File: config.mk
export PLATFORM = asap7
export DESIGN_NAME = move_entry_ctrl
export DESIGN_NICKNAME = d
export VERILOG_FILES = /design/src/rtl/move_entry_ctrl.sv
export SDC_FILE = /design/constraint.sdc
export NUM_CORES = 1
export LEC_CHECK = 0
export BUFFER_PORTS_ARGS = -buffer_cell BUFx2_ASAP7_75t_R
export CORE_MARGIN = 1.5
export CORE_UTILIZATION = 35
export CORNER = TC
export CTS_BUF_LIST = BUFx4_ASAP7_75t_R BUFx8_ASAP7_75t_R BUFx16f_ASAP7_75t_R
export DETAILED_ROUTE_END_ITERATION = 12
export PLACE_DENSITY = 0.68
export SYNTH_ARGS = -nofsm -noshare
export SYNTH_HDL_FRONTEND = slang
export SYNTH_SLANG_ARGS = --single-unit
File: constraint.sdc
# times in ps, capacitances in fF
create_clock -name clk -period 330 [get_ports clk]
set_input_delay 66 -clock clk [delete_from_list [all_inputs] [get_ports clk]]
set_output_delay 66 -clock clk [all_outputs]
set_load 2 [all_outputs]
File: src/rtl/move_entry_ctrl.sv
// Player input front-end for the tictactoe board: debounced buttons, a
// wrapping 3x3 cursor, move validation and a single-shot move handshake.

// One button channel: two-flop synchroniser, debounce counter and a
// registered one-cycle pulse on each debounced press.
module move_entry_btn #(
  parameter int DEBOUNCE_CYCLES = 4
) (
  input  logic clk,
  input  logic rst_n,
  input  logic raw,
  output logic press
);

  localparam logic [7:0] DEB_LAST = 8'(DEBOUNCE_CYCLES - 1);

  logic       sync1;
  logic       sync2;
  logic       level;
  logic [7:0] cnt;

  // Bring the asynchronous button into the clock domain.
  always_ff @(posedge clk or negedge rst_n) begin
    if (!rst_n) begin
      sync1 <= 1'b0;
      sync2 <= 1'b0;
    end else begin
      sync1 <= raw;
      sync2 <= sync1;
    end
  end

  // Accept a new level only after it has been seen on enough consecutive edges;
  // a 0->1 acceptance also fires the press pulse for exactly one cycle.
  always_ff @(posedge clk or negedge rst_n) begin
    if (!rst_n) begin
      level <= 1'b0;
      cnt   <= '0;
      press <= 1'b0;
    end else begin
      press <= 1'b0;
      if (sync2 == level) begin
        cnt <= '0;
      end else if (cnt == DEB_LAST) begin
        level <= sync2;
        cnt   <= '0;
        press <= sync2;
      end else begin
        cnt <= cnt + 8'd1;
      end
    end
  end

endmodule

// Top level: cursor, select validation and the request/confirm handshake.
module move_entry_ctrl #(
  parameter int DEBOUNCE_CYCLES = 4,
  parameter int TIMEOUT_CYCLES  = 8
) (
  input  logic        clk,
  input  logic        rst_n,
  input  logic        btn_up,
  input  logic        btn_down,
  input  logic        btn_left,
  input  logic        btn_right,
  input  logic        btn_sel,
  input  logic [17:0] board,
  input  logic [1:0]  winner,
  input  logic        tie,
  output logic [3:0]  x_in,
  output logic [3:0]  y_in,
  output logic        make_move,
  output logic [1:0]  cursor_r,
  output logic [1:0]  cursor_c,
  output logic        reject,
  output logic        busy
);

  localparam int BTN_RIGHT = 0;
  localparam int BTN_LEFT  = 1;
  localparam int BTN_DOWN  = 2;
  localparam int BTN_UP    = 3;
  localparam int BTN_SEL   = 4;

  localparam logic [7:0] TO_LAST = 8'(TIMEOUT_CYCLES - 1);

  typedef enum logic [1:0] {
    IDLE  = 2'd0,
    ISSUE = 2'd1,
    WAIT  = 2'd2
  } state_t;

  state_t     state;
  state_t     state_next;
  logic [4:0] raw_vec;
  logic [4:0] ev;
  logic [1:0] lat_r;
  logic [1:0] lat_c;
  logic [7:0] tcnt;
  logic [1:0] cur_cell;
  logic [1:0] tgt_cell;
  logic       game_over;
  logic       accept;
  logic       refuse;
  logic       expire;
  logic       dir_ok;

  // Returns the 2-bit code of cell (r,c); cell k=3r+c sits at bits [17-2k:16-2k].
  function automatic logic [1:0] cell_at(input logic [17:0] b,
                                         input logic [1:0]  r,
                                         input logic [1:0]  c);
    logic [3:0]  k;
    logic [17:0] sh;
    k  = 4'({r, 1'b0}) + 4'(r) + 4'(c);
    sh = b >> (5'd16 - {k, 1'b0});
    return sh[1:0];
  endfunction

  assign raw_vec = {btn_sel, btn_up, btn_down, btn_left, btn_right};

  genvar g;
  for (g = 0; g < 5; g++) begin : g_btn
    move_entry_btn #(
      .DEBOUNCE_CYCLES(DEBOUNCE_CYCLES)
    ) u_btn (
      .clk  (clk),
      .rst_n(rst_n),
      .raw  (raw_vec[g]),
      .press(ev[g])
    );
  end

  assign cur_cell  = cell_at(board, cursor_r, cursor_c);
  assign tgt_cell  = cell_at(board, lat_r, lat_c);
  assign game_over = (winner != 2'b00) || tie;

  assign x_in      = {2'b00, lat_r};
  assign y_in      = {2'b00, lat_c};
  assign make_move = (state == ISSUE);
  assign busy      = (state != IDLE);

  // Directions only steer the cursor while idle, and a select in the same cycle wins.
  assign dir_ok = (state == IDLE) && !ev[BTN_SEL];

  // State register.
  always_ff @(posedge clk or negedge rst_n) begin
    if (!rst_n) begin
      state <= IDLE;
    end else begin
      state <= state_next;
    end
  end

  // Next state: validate selects while idle, issue once, then wait for the board.
  always_comb begin
    state_next = state;
    accept     = 1'b0;
    refuse     = 1'b0;
    expire     = 1'b0;
    case (state)
      IDLE: begin
        if (ev[BTN_SEL]) begin
          if (game_over || (cur_cell != 2'b00)) begin
            refuse = 1'b1;
          end else begin
            accept     = 1'b1;
            state_next = ISSUE;
          end
        end
      end
      ISSUE: begin
        state_next = WAIT;
      end
      WAIT: begin
        if (tgt_cell != 2'b00) begin
          state_next = IDLE;
        end else if (tcnt == TO_LAST) begin
          expire     = 1'b1;
          state_next = IDLE;
        end
      end
      default: begin
        state_next = IDLE;
      end
    endcase
  end

  // Wrapping cursor, highest-priority direction event only.
  always_ff @(posedge clk or negedge rst_n) begin
    if (!rst_n) begin
      cursor_r <= 2'd0;
      cursor_c <= 2'd0;
    end else if (dir_ok) begin
      if (ev[BTN_UP]) begin
        cursor_r <= (cursor_r == 2'd0) ? 2'd2 : cursor_r - 2'd1;
      end else if (ev[BTN_DOWN]) begin
        cursor_r <= (cursor_r == 2'd2) ? 2'd0 : cursor_r + 2'd1;
      end else if (ev[BTN_LEFT]) begin
        cursor_c <= (cursor_c == 2'd0) ? 2'd2 : cursor_c - 2'd1;
      end else if (ev[BTN_RIGHT]) begin
        cursor_c <= (cursor_c == 2'd2) ? 2'd0 : cursor_c + 2'd1;
      end
    end
  end

  // Latch the requested cell, run the confirmation timer and pulse reject.
  always_ff @(posedge clk or negedge rst_n) begin
    if (!rst_n) begin
      lat_r  <= 2'd0;
      lat_c  <= 2'd0;
      tcnt   <= '0;
      reject <= 1'b0;
    end else begin
      reject <= refuse || expire;
      if (accept) begin
        lat_r <= cursor_r;
        lat_c <= cursor_c;
      end
      if (state == ISSUE) begin
        tcnt <= '0;
      end else if (state == WAIT) begin
        tcnt <= tcnt + 8'd1;
      end
    end
  end

endmodule

* Yosys cells after proc, flatten, opt, wreduce, memory -nomap -nowiden
Cells that the tools add are included. Widths: inputs -> output; s select.
Word-level totals: flip-flop bits (word level) 79, input bits 28, logic and storage cells 142
Cells by class: add/sub/neg operators 16, equality and inequality tests 18, shift-type cells 2, multiplexer cells 44, bitwise gates (word level) 7, reductions and logical operators 23
Operator list (number):
- $mux 8 | 12
- $add 8x1->8 const B | 6
- $eq 8x2->1 const B | 5
- $shr 18x5->2 | 2
- $mux 2 | 12
- $mux 1 | 19
- $reduce_bool 2->1 | 7
- $reduce_and 2->1 | 6
- $sub 5x5->5 const A | 2
- $add 3x2->4 | 2
- $add 4x2->4 | 2
- $eq 8x3->1 const B | 1
- $not 1->1 | 7
- $eq 2x2->1 const B | 3
- $logic_not 2->1 | 3
- $pmux 2 s3 | 1
- $eq 1x1->1 | 5
- $add 2x1->2 const B | 2
- $reduce_and 4->1 | 1
- $sub 2x1->2 const B | 2
- $logic_or 1x1->1 | 3
- $ne 3x3->1 const B | 1
- $reduce_and 3->1 | 1
- $eq 2x1->1 const B | 1
- 4 further kinds | 4

* Longest topological paths before layout
Gate-level depths: netlist (run 1).
word-level depth 10, mapped depth 9

* Modules after synthesis
A second synthesis (run 1) with hierarchy kept.
Second synthesis, totals: cell total of the unflattened synthesis 431, area total of the unflattened synthesis 64.516 um^2
Modules (own cells, without submodules):
- move_entry_btn | instances 5, cells an instance 45, area each 7.873 um^2
- move_entry_ctrl | instances 1, cells an instance 206, area each 25.150 um^2

* Worst setup path after synthesis (run 1)
OpenSTA, ideal clock, no wires.
path kind flip-flop to flip-flop, start point reg lat_r[1], end point reg reject, library setup time 19.1 ps, arrival time 356.9 ps, slack -46.0 ps, cell stages (with the launch flop) 9, path buffers 0, cell sequence DFFASRHQNx1 -> FAx1 -> INVx1 -> AND3x1 -> NOR2x1 -> OA211x2 -> OR3x1 -> AOI211x1 -> AO21x1
Between the ends: word-level cells in the longest chain between the ends 8
Ends and longest elaborated chain:
- from (decl) | line 98 | logic [1:0] lat_r;
- from (signal assigned) | line 217 | lat_r <= cursor_r;
- $add 3x2->4 | line 115 | k = 4'({r, 1'b0}) + 4'(r) + 4'(c);
- $add 4x2->4 | line 115
- $sub 5x5->5 | line 116 | sh = b >> (5'd16 - {k, 1'b0});
- $shr 18x5->2 | line 116
- $reduce_bool 2->1 | line 176 | if (tgt_cell != 2'b00) begin
- $mux 1 | line 176
- $mux 1 | line 161 | case (state)
- $logic_or 1x1->1 | line 215 | reject <= refuse || expire;
- to (signal assigned) | line 215
- to (decl) | line 76 | output logic reject,
Every way passes these cells. A chain may end at the register's enable or synchronous reset.

* Worst setup path after layout (run 1)
start point reg cursor_c[0], end point reg lat_r[0]
Between the ends: word-level cells in the longest chain between the ends 8
Ends and longest elaborated chain:
- from (decl) | line 75 | output logic [1:0] cursor_c,
- from (signal assigned) | line 200 | cursor_c <= (cursor_c == 2'd0) ? 2'd2 : cursor_c - 2'd1;
- from (signal assigned) | line 202 | cursor_c <= (cursor_c == 2'd2) ? 2'd0 : cursor_c + 2'd1;
- $add 4x2->4 | line 115
- $sub 5x5->5 | line 116
- $shr 18x5->2 | line 116
- $reduce_bool 2->1 | line 164 | if (game_over || (cur_cell != 2'b00)) begin
- $logic_or 1x1->1 | line 164
- $mux 1 | line 164
- $mux 1 | line 163 | if (ev[BTN_SEL]) begin
- $mux 1 | line 161
Every way passes these cells.

==> flow_summary.toml, run 1 <==
[run_status]
outcome = "complete, but fails checks"
violations = "negative setup slack"

[drt]
drt.antenna.violating_nets = 0
wire_per_inst_um = 1.61
drtIter0Drc = 97
routed_wl_um = 1050
drc = 0
vias = 4123
viasPerCell = 6.35
drtPass1Iterations = 4

[finish]
nets = 577
antennaDiodeCount = 0
utilization_pct = 42.8
syn_to_final_growth_pct = 20.2
design_area_um2 = 72.5
drive_gt1_share_pct = 30.2

[placement]
port_buffers = 38
place_area_um2 = 70.0
dpl.hpwl_um = 766
finalWeightedCongestion = 0.607

[logic_synthesis]
ys_ff_latch = 79
yosysWarnings = 1
synth_cell_types = 33
synth_top_area_share_pct = 49.6
ys.flop_type = "DFFASRHQNx1"
avgSynthCellArea_um2 = 0.149
synth_area_leader_cell = "DFFASRHQNx1"
seq_area_frac_synth_pct = 49.6
synthArstFlopShare_pct = 100
synth_area_um2 = 60.3
synth_area_leaders = "DFFASRHQNx1 (50%), AND3x1 (6.7%), NAND2x1 (4.9%)"
synthCells = 405

[setup_path]
worstPathCellList = "BUFx3 > XNOR2x2 > OA21x2 > OR4x1 > OA21x2 > OA31x2 > OR4x2 > AOI22x1"
reg2reg_depth = 8
r2r_start = "cursor_c[0]"
cp_slowest_cell = "DFFASRHQNx1"
cp_common_cell = "OA21x2"
startpoint_type = "register"
slowest_delay_ps = 77
critPathRequiredTime_ps = 375
crit_fanout = 6
cp-startpoint = "cursor_c[0]"
arrival_ps = 383
reg2reg_slack_ps = -8
worstSetupPathType = "register to register"
cp-end-kind = "register"
crit_path_end = "lat_r[0]"
worst_r2r_endpoint = "lat_r[0]"

[flow_run]
drv_cap = 0

[clock_network]
clock-sinks = 79
cts_tree = "built"
cts_buffers = 9
path_clk_slew_ps = 26
htree_levels = 3
cts.root.buffer_cell = "BUFx4"
cts.path.max_buffers = 2
clkLatencyLatePin_ps = 64

[timing]
maxSlewViolCount = 0
fin_worst_skew_ps = 4.43
rsz0062_at_grt = "yes"
max_freq_mhz = 2960
finalSetupViolCount = 4
max_slew.worst_pin.slew_ps = 158
slew_headroom_pct = 50.5
finalWorstSetupSlack_ps = -8.10
min_period_ps = 338
finalHoldViolCount = 0
final.period_utilization_pct = 102

[global_routing]
overflow = 0
grt_max_degree = 80
grt_pass1_vias = 3868
track_usage_pct = 5.06
grt_pass1_wl_um = 1760

[floorplan]
die_h_um = 16.1
start_util_pct = 35.6
core_um2 = 169
die_w_um = 16.1
row_count = 48
num_io_pins = 43
dieArea_um2 = 260

[worst_hold_path]
hold_class = "primary input to register"
min-delay-start = "btn_right"

[power]
vdd_drop_max_v = 0.00278
power.density_nw_per_um2 = 12000
leakage_nw = 52.2
p_total_mw = 0.872
## critical path: cells and delay by family, from the launching register on
kind | cells | cell delay, ps
AND/OR/NAND/NOR | 2 | 93
XOR/XNOR | 1 | 36
AO/OA/AOI/OAI | 4 | 82
flip-flops | 1 | 77
buffers and inverters | 1 | 29
## how the worst min path moves through the flow
stage	to	slack (ps)	cells past startpoint
after detailed placement	g_btn[0].u_btn.sync2	47	1
after CTS	g_btn[0].u_btn.sync1	13	2
after global placement	g_btn[0].u_btn.sync2	47	1
after floorplan	cursor_c[0]	45	0
after global routing	g_btn[3].u_btn.sync1	10	2
final	g_btn[0].u_btn.sync1	16	2
## kinds of logic after synthesis
| family | after synthesis | synth area share [%] |
|---|---|---|
| AND/OR/NAND/NOR | 179 | 26.6 |
| other | 2 | 0.145 |
| AO/OA/AOI/OAI | 64 | 11.8 |
| adder cells (fa/ha/maj) | 1 | 0.338 |
| XOR/XNOR | 23 | 6.12 |
| buffers and inverters | 57 | 5.27 |
| flip-flops | 79 | 49.6 |
## Yosys cell counts, drive strengths merged, types with 4 or more instances
library cell and instances:
OA21 13, AO32 4, AND2 19, AOI22 4
OR3 28, AND4 19, AND3 46, OA211 9
NAND2 34, XOR2 18, OAI21 9, NOR2 13
AO21 20, DFFASRHQN 79, OR4 5, INV 42
XNOR2 5, OR2 13, BUF 15
## metal layers
layer	track usage (%)	share of wire, %	wire length (um)	up-vias
M3	9.43	48	497	205
M4	1.70	7.6	80	31
M2	11.9	42	439	2308
M6	0	0	0	0
M7	0	0	0	-
M1	-	-	-	1579
M5	1.76	2.8	29	0
## metrics by stage
stage                     setup TNS (ps)  setup slack (ps)  hold slack (ps)  instances
after floorplan                    -53.2             -26.6             44.8        486
after global placement             -58.5             -12.3             47.2        624
after detailed placement           -78.6             -15.9             47.0        624
after CTS                          -24.2             -7.44             13.5        648
after global routing               -88.3             -15.4             9.72        649
final                              -29.6             -8.10             16.0        649
## repair_timing
action	4_1_cts	5_1_grt
pin swaps	6	2
gates resized for setup	1	3
endpoints found under the setup margin	7	8
setup buffers	3	1
hold endpoints to repair	5	0
hold buffers	5	0
## cell type report
type                            count  area, um^2
Fill cell                         797        96.9
Sequential cell                    79        29.9
Multi-Input combinational cell    267        27.2
Timing Repair Buffer               66        5.32
Tie cell                           83        3.63
Tap cell                           96        2.80
Inverter                           42        1.90
Clock buffer                       11        1.27
Clock inverter                      5       0.379
## where the power goes
group	switching (mW)	leakage (nW)	internal (mW)	total, mW
clock network	0.0990	1.96	0.0751	0.174
logic	0.169	38.0	0.211	0.381
registers	0.0566	12.3	0.261	0.317
## state kept, by name, indices dropped and copies added, names as in the netlist
register	cells
cursor_c	2
g_btn.u_btn.sync2	5
lat_c	2
g_btn.u_btn.cnt	40
g_btn.u_btn.press	5
g_btn.u_btn.sync1	5
reject	1
tcnt	8
lat_r	2
state	2
cursor_r	2
g_btn.u_btn.level	5
## cells in the final DEF, fill, tap and decap left out, types with 13 or more instances in the layout
| master | instances |
|---|---|
| AND2x2 | 19 |
| AND3x1 | 45 |
| AND4x1 | 19 |
| AO21x1 | 20 |
| BUFx2 | 43 |
| BUFx3 | 20 |
| DFFASRHQNx1 | 79 |
| INVx1 | 38 |
| NAND2x1 | 34 |
| NOR2x1 | 13 |
| OA21x2 | 13 |
| OR2x2 | 13 |
| OR3x1 | 28 |
| TIEHIx1 | 79 |
| XOR2x2 | 18 |
(Power assumes the default switching activity.)
==> run 2, diff against run 1 <==
--- a/config.mk
+++ b/config.mk
@@ -11,7 +11,9 @@
 export CORNER = TC
 export CTS_BUF_LIST = BUFx4_ASAP7_75t_R BUFx8_ASAP7_75t_R BUFx16f_ASAP7_75t_R
 export DETAILED_ROUTE_END_ITERATION = 12
-export PLACE_DENSITY = 0.68
+export PLACE_DENSITY = 0.67
 export SYNTH_ARGS = -nofsm -noshare
 export SYNTH_HDL_FRONTEND = slang
+export SYNTH_HIERARCHICAL = 1
+export SYNTH_MINIMUM_KEEP_SIZE = 0
 export SYNTH_SLANG_ARGS = --single-unit
==> run 2 against run 1 <==
Sequential power grew 5%. Flip-flop and latch count is the same. Global-route usage grew 0.068 points. First-iteration DRC count grew 24%. Combinational power grew 17%. The flow still finishes with violations (negative setup slack). Utilization shrank 1.1 points. Register-to-register slack gained 8 ps. Clock skew grew 0.68 ps. Fmax grew 2.4%.
==> flow_summary.toml, run 2 <==
[setup_path]
cp_slowest_cell = "DFFASRHQNx1"
reg2reg_depth = 7
slowest_delay_ps = 72
crit_fanout = 4
cp.depth = 7
critical_path.top_delay_family = "compound AO/OA/AOI/OAI gates"
cp-end-kind = "register"
worstPathCellList = "FAx1 > INVx1 > XNOR2x2 > OR3x1 > AO32x1 > OA211x2 > OR3x1"
startpoint_type = "register"
reg2reg_slack_ps = -0.1
worst_r2r_endpoint = "reject"
cp_common_cell = "OR3x1"
worst-path-buf-inv = 1
r2r_start = "lat_r[1]"
arrival_ps = 391
worstSetupPathType = "register to register"
critPathRequiredTime_ps = 391

[drt]
drtIter0Drc = 120
wl_m3_um = 582
drt.antenna.violating_nets = 0
drtPass1Iterations = 4
vias = 4454
wire_per_inst_um = 1.73
viasPerCell = 6.74
wl_m4_um = 74
drt-m2-wl_um = 458
drc = 0
routed_wl_um = 1150

[global_routing]
grt_max_degree = 57
grt_pass1_wl_um = 1900
track_usage_pct = 5.12
grt_pass1_vias = 4063
overflow = 0

[logic_synthesis]
ys.flop_type = "DFFASRHQNx1"
synthArstFlopShare_pct = 100
seq_area_frac_synth_pct = 46.4
synthCells = 431
synth_cell_types = 41
synth_area_leader_cell = "DFFASRHQNx1"
ys_ff_latch = 79
avgSynthCellArea_um2 = 0.150
synth_area_um2 = 64.5
synth_top_area_share_pct = 46.4
ys_top_cells_by_count = "DFFASRHQNx1 (79), INVx1 (39), OR3x1 (29)"
synth_area_leaders = "DFFASRHQNx1 (46%), XOR2x2 (5.0%), OAI21x1 (4.0%)"
yosysWarnings = 37
yosysMostFrequentCell = "DFFASRHQNx1"

[clock_network]
cts.root.buffer_cell = "BUFx4"
cts_buffers = 9
cts_tree = "built"
cts.path.max_buffers = 2
cts_resized = 0
htree_levels = 3
path_clk_slew_ps = 23
clkLatencyLatePin_ps = 64
clock-sinks = 79

[placement]
port_buffers = 38
dpl.hpwl_um = 869
finalWeightedCongestion = 0.588

[run_status]
outcome = "complete, but fails checks"
violations = "negative setup slack"

[timing]
finalHoldViolCount = 0
setup_tns_ps = -0.123
finalSetupViolCount = 1
holdWs_ps = 15.6
finalWorstSetupSlack_ps = -0.123
fin_worst_skew_ps = 5.11
min_period_ps = 330
slew_headroom_pct = 64.4
final.period_utilization_pct = 100
max_slew.worst_pin.slew_ps = 114
maxSlewViolCount = 0
max_freq_mhz = 3030
rsz0062_at_grt = "yes"

[finish]
antennaDiodeCount = 0
drive_gt1_share_pct = 29.5
largest_reg_flops = 40
fill_cells = 878
reg_top3 = "g_btn.u_btn/cnt: 40 flops, tcnt: 8 flops"
top_register = "g_btn.u_btn/cnt"
syn_to_final_growth_pct = 15.8
final_cell_mix = "DFFASRHQNx1 (79), TIEHIx1 (79), BUFx2 (43)"
nets = 589

[power]
power.density_nw_per_um2 = 12700
p_total_mw = 0.946
vdd_drop_max_v = 0.00311
leakage_nw = 52.2

[floorplan]
start_util_pct = 36.0
die_h_um = 16.6
die_w_um = 16.6
dieArea_um2 = 275
row_count = 49
num_io_pins = 43
core_um2 = 179

[worst_hold_path]
hold_class = "primary input to async pin"

[flow_run]
drv_cap = 0
==> run 2: changes by cell type after synthesis, moves of 8 or more <==
cell     before  now
AND3x1       46   28
NAND2x1      34   18
OAI21x1       9   22
BUFx6f        2   11
AOI21x1       0    8
==> run 2: where the power goes <==
| part | switching [mW] | leakage, nW | total, mW | internal, mW |
|---|---|---|---|---|
| combinational | 0.216 | 38.4 | 0.447 | 0.232 |
| clock | 0.0958 | 1.71 | 0.165 | 0.0689 |
| sequential | 0.0726 | 12.1 | 0.333 | 0.261 |
| total | 0.384 | 52.2 | 0.946 | 0.561 |
==> run 2: kinds of logic (layout without fill, tap and decap cells) <==
| logic type | count (synthesis) | after routing | share of synthesized area (%) |
|---|---|---|---|
| AO/OA/AOI/OAI | 79 | 79 | 13.7 |
| XOR/XNOR | 25 | 25 | 6.24 |
| adder cells (fa/ha/maj) | 1 | 1 | 0.316 |
| buffers and inverters | 63 | 119 | 6.55 |
| flip-flops | 79 | 79 | 46.4 |
| other | 7 | 83 | 0.475 |
| AND/OR/NAND/NOR | 177 | 177 | 26.3 |
==> run 2: layout make-up <==
class	instances	area, um^2	area share (%)
multi-input combinational	282	30.0	40.2
sequential	79	29.9	40.1
timing repair buffer	59	4.65	6.22
tie	83	3.63	4.86
tap	98	2.86	3.82
inverter	46	2.17	2.91
clock buffer	11	1.20	1.60
clock inverter	3	0.248	0.332
==> run 2: per-stage QoR <==
step	std cells	setup slack (ps)	utilization (%)	cell area, um^2
after floorplan	507	-39.6	-	67.8
after global placement	640	1.82	40.6	72.8
after detailed placement	640	-3.31	40.6	72.8
after CTS	660	-0.440	41.6	74.6
after global routing	661	-14.3	41.7	74.7
final	661	-0.123	41.7	74.7
==> run 2: worst max-delay path by stage <==
stage	startpoint	end
2_1_floorplan	lat_r[0]	reject
3_3_place_gp	lat_r[1]	reject
3_5_place_dp	lat_r[1]	reject
4_1_cts	lat_c[1]	reject
5_1_grt	lat_r[1]	reject
6_report	lat_r[1]	reject
==> run 2: repair_timing <==
action	CTS	global route
setup buffers	1	1
hold buffers	5	0
setup endpoints to repair	2	2
pin swaps	2	3
endpoints found under the hold margin	5	0
==> run 2: worst reg2reg max path: cells and delay by family, from the launching register on <==
| family | cells | stage delay [ps] |
|---|---|---|
| AO/OA/AOI/OAI | 2 | 73 |
| flip-flops | 1 | 72 |
| adder cells (fa/ha/maj) | 1 | 63 |
| AND/OR/NAND/NOR | 2 | 53 |
| XOR/XNOR | 1 | 41 |
| buffers and inverters | 1 | 27 |
==> run 2: routing by layer <==
| layer | vias to the layer above | part of all wire, % | track usage [%] |
|---|---|---|---|
| M1 | 1669 | - | - |
| M2 | 2501 | 40 | 11.6 |
| M3 | 242 | 51 | 10.3 |
| M4 | 42 | 6.5 | 1.35 |
| M5 | 0 | 2.5 | 1.71 |
| M6 | 0 | 0 | 0 |
| M7 | - | 0 | 0 |
==> run 3, diff against run 2 <==
--- a/config.mk
+++ b/config.mk
@@ -5,6 +5,7 @@
 export SDC_FILE = /design/constraint.sdc
 export NUM_CORES = 1
 export LEC_CHECK = 0
+export ABC_AREA = 1
 export BUFFER_PORTS_ARGS = -buffer_cell BUFx2_ASAP7_75t_R
 export CORE_MARGIN = 1.5
 export CORE_UTILIZATION = 35
==> run 3 against run 2 <==
Critical path type unchanged. Total power grew 16%. Global-route usage decreased by 0.42 points. Sequential power decreased by 4%. Clock power grew 2%. Largest power group unchanged. Routed wire length decreased by 3.6%. The run now ends clean. Non-clock buffer count is 8 lower. Count of clock-buffer cells in the layout up 2.
==> flow_summary.toml, run 3 <==
[run_status]
outcome = "finished, final reports clean"

[setup_path]
startpoint_type = "register"
arrival_ps = 362
worstPathCellList = "FAx1 > BUFx3 > INVx2 > AND3x4 > AOI21x1 > INVx1 > AND3x1 > NAND2x1 > AO21x2 > OAI22x1"
worstSetupPathType = "register to register"
cp_slowest_cell = "DFFASRHQNx1"
crit_fanout = 4
critPathRequiredTime_ps = 373
reg2reg_slack_ps = 11
slowest_delay_ps = 72
cp-end-kind = "register"

[placement]
place_area_um2 = 79.5
place_inst = 735
port_buffers = 38
finalWeightedCongestion = 0.557
dp_slack_ps = -12.2
dpl.hpwl_um = 871

[drt]
drt-m2-wl_um = 460
wire_per_inst_um = 1.46
vias = 4456
drc = 0
viasPerCell = 5.89
wl_m4_um = 77
routed_wl_um = 1100
drtPass1Iterations = 3
drt.antenna.violating_nets = 0
wl_m3_um = 545
drtIter0Drc = 125

[logic_synthesis]
synth_area_leader_cell = "DFFASRHQNx1"
synth_comb_area_leader = "simple AND/OR/NAND/NOR gates"
synthCells = 522
ys_ff_latch = 79
avgSynthCellArea_um2 = 0.135
synth_area_um2 = 70.7
yosys.area_share.xor_xnor_pct = 3.88
synth-simple-area-share_pct = 30.7
yosysMostFrequentCell = "NOR2x1"
yosysWarnings = 37
synth_area_leaders = "DFFASRHQNx1 (42%), NOR2x1 (10%), NAND2x1 (7.4%)"
seq_area_frac_synth_pct = 42.3
synth_cell_types = 35
ys.flop_type = "DFFASRHQNx1"
ys_top_cells_by_count = "NOR2x1 (82), DFFASRHQNx1 (79), INVx1 (75)"
synth_top_area_share_pct = 42.3
synth_fa_ha_area_share_pct = 0.289
synth_compound_area_share_pct = 15.2
synthArstFlopShare_pct = 100

[finish]
multi_input_area_um2 = 35.5
syn_to_final_growth_pct = 15.6
regArea_um2 = 29.9
reg_top3 = "g_btn.u_btn/cnt: 40 flops, tcnt: 8 flops"
final_common_cell = "NOR2x1"
utilization_pct = 41.0
design_area_um2 = 81.8
top_register = "g_btn.u_btn/cnt"
drive_gt1_share_pct = 24.0
fin_cells = 757
fill_cells = 972
nets = 679
largest_reg_flops = 40
final_cell_mix = "NOR2x1 (82), DFFASRHQNx1 (79), TIEHIx1 (79)"
antennaDiodeCount = 0

[timing]
finalWorstSetupSlack_ps = 10.6
min_period_ps = 319
finalHoldViolCount = 0
rsz0062_at_grt = "yes"
holdWs_ps = 7.07
max_freq_mhz = 3130
slew_headroom_pct = 64.0
fin_worst_skew_ps = 3.53
final.period_utilization_pct = 96.8
maxSlewViolCount = 0
finalSetupViolCount = 0
max_slew.worst_pin.slew_ps = 115
setup_tns_ps = 0

[power]
switchingPower_mw = 0.502
sw_frac_of_total_pct = 45.7
p_int_mw = 0.595
clkPwrFrac_pct = 15.4
p_total_mw = 1.10
vdd_drop_max_v = 0.00304
combPwrFrac_pct = 55.5
power.density_nw_per_um2 = 13400
pwr-share-seq_pct = 29.1
leakage_nw = 54.0

[clock_network]
path_clk_slew_ps = 22
cts_buffers = 9
cts_tree = "built"
cts.root.buffer_cell = "BUFx4"
clock-sinks = 79
clkLatencyLatePin_ps = 63
cts.path.max_buffers = 2
htree_levels = 3

[global_routing]
grt_max_degree = 64
grt_pass1_wl_um = 1900
grt_pass1_vias = 4280
track_usage_pct = 4.70
overflow = 0

[worst_hold_path]
hold_class = "primary input to async pin"

[floorplan]
core_um2 = 199
row_count = 52
die_w_um = 17.2
start_util_pct = 35.5
die_h_um = 17.2
num_io_pins = 43
dieArea_um2 = 296

[flow_run]
drv_cap = 0
-- run 3: changes by cell type in the layout (fill, tap and decap cells not counted), moves of 8 or more --
cell,previous run,this run
NOR2x1,18,82
NAND2x1,18,60
INVx1,39,74
OR3x1,29,1
OAI21x1,22,38
AND4x1,17,2
AOI21x1,8,20
OR4x1,11,0
NAND2x2,0,10
BUFx3,15,6
NOR2x2,1,10
OA211x2,10,1
XOR2x2,20,12
-- run 3: layout make-up --
| class | instances | share of cell area (%) |
|---|---|---|
| multi-input combinational | 339 | 43.4 |
| sequential | 79 | 36.6 |
| inverter | 87 | 5.07 |
| timing repair buffer | 51 | 4.83 |
| tie | 83 | 4.44 |
| tap | 104 | 3.71 |
| clock buffer | 13 | 1.80 |
| clock inverter | 1 | 0.0713 |
-- run 3: final timing paths --
check	from	to	depth (start not counted)
setup / recovery	lat_r[1]	reject	10
hold / removal	rst_n	g_btn[0].u_btn/cnt[5]	1
setup reg to reg	lat_r[1]	reject	10
hold reg to reg	g_btn[3].u_btn/sync1	g_btn[3].u_btn/sync2	1
max in group asynchronous	rst_n	cursor_c[1]	2
min in group clk	btn_up	g_btn[3].u_btn/sync1	2
-- run 3: cell families (layout without fill, tap and decap cells) --
logic type	after synthesis	count (layout)
XOR/XNOR	17	17
AND/OR/NAND/NOR	223	223
buffers and inverters	97	152
AO/OA/AOI/OAI	98	98
adder cells (fa/ha/maj)	1	1
flip-flops	79	79
other	7	83
-- run 3: what timing repair did --
action | in CTS | in global routing
cloned | 0 | 0
pin swaps | 1 | 3
resized for setup | 0 | 3
setup endpoints to repair | 2 | 6
hold endpoints to repair | 5 | 0
hold buffers | 5 | 0
setup buffers | 1 | 2
-- run 3: critical path: cells and delay by family, from the launching register on --
family | cells | cell delay [ps]
buffers and inverters | 3 | 48
adders and majority gates | 1 | 59
DFF | 1 | 72
and+or+nand+nor | 3 | 64
AOI/OAI and AO/OA | 3 | 55
-- run 3: power groups by stage --
stage	Clock (mW)	Sequential (mW)	Combinational, mW
5_1_grt	0.182	0.323	0.643
2_1_floorplan	0	0.315	0.544
6_report	0.169	0.319	0.609
3_3_place_gp	0	0.330	0.579
3_5_place_dp	0	0.331	0.588
4_1_cts	0.173	0.325	0.594
-- run 3: layer usage --
layer | vias up | GRT usage (%) | part of all wire (%)
M7 | - | 0 | 0
M5 | 0 | 1.52 | 1.9
M3 | 173 | 9.30 | 49
M2 | 2476 | 10.9 | 42
M1 | 1789 | - | -
M4 | 18 | 1.26 | 7.0
M6 | 0 | 0 | 0
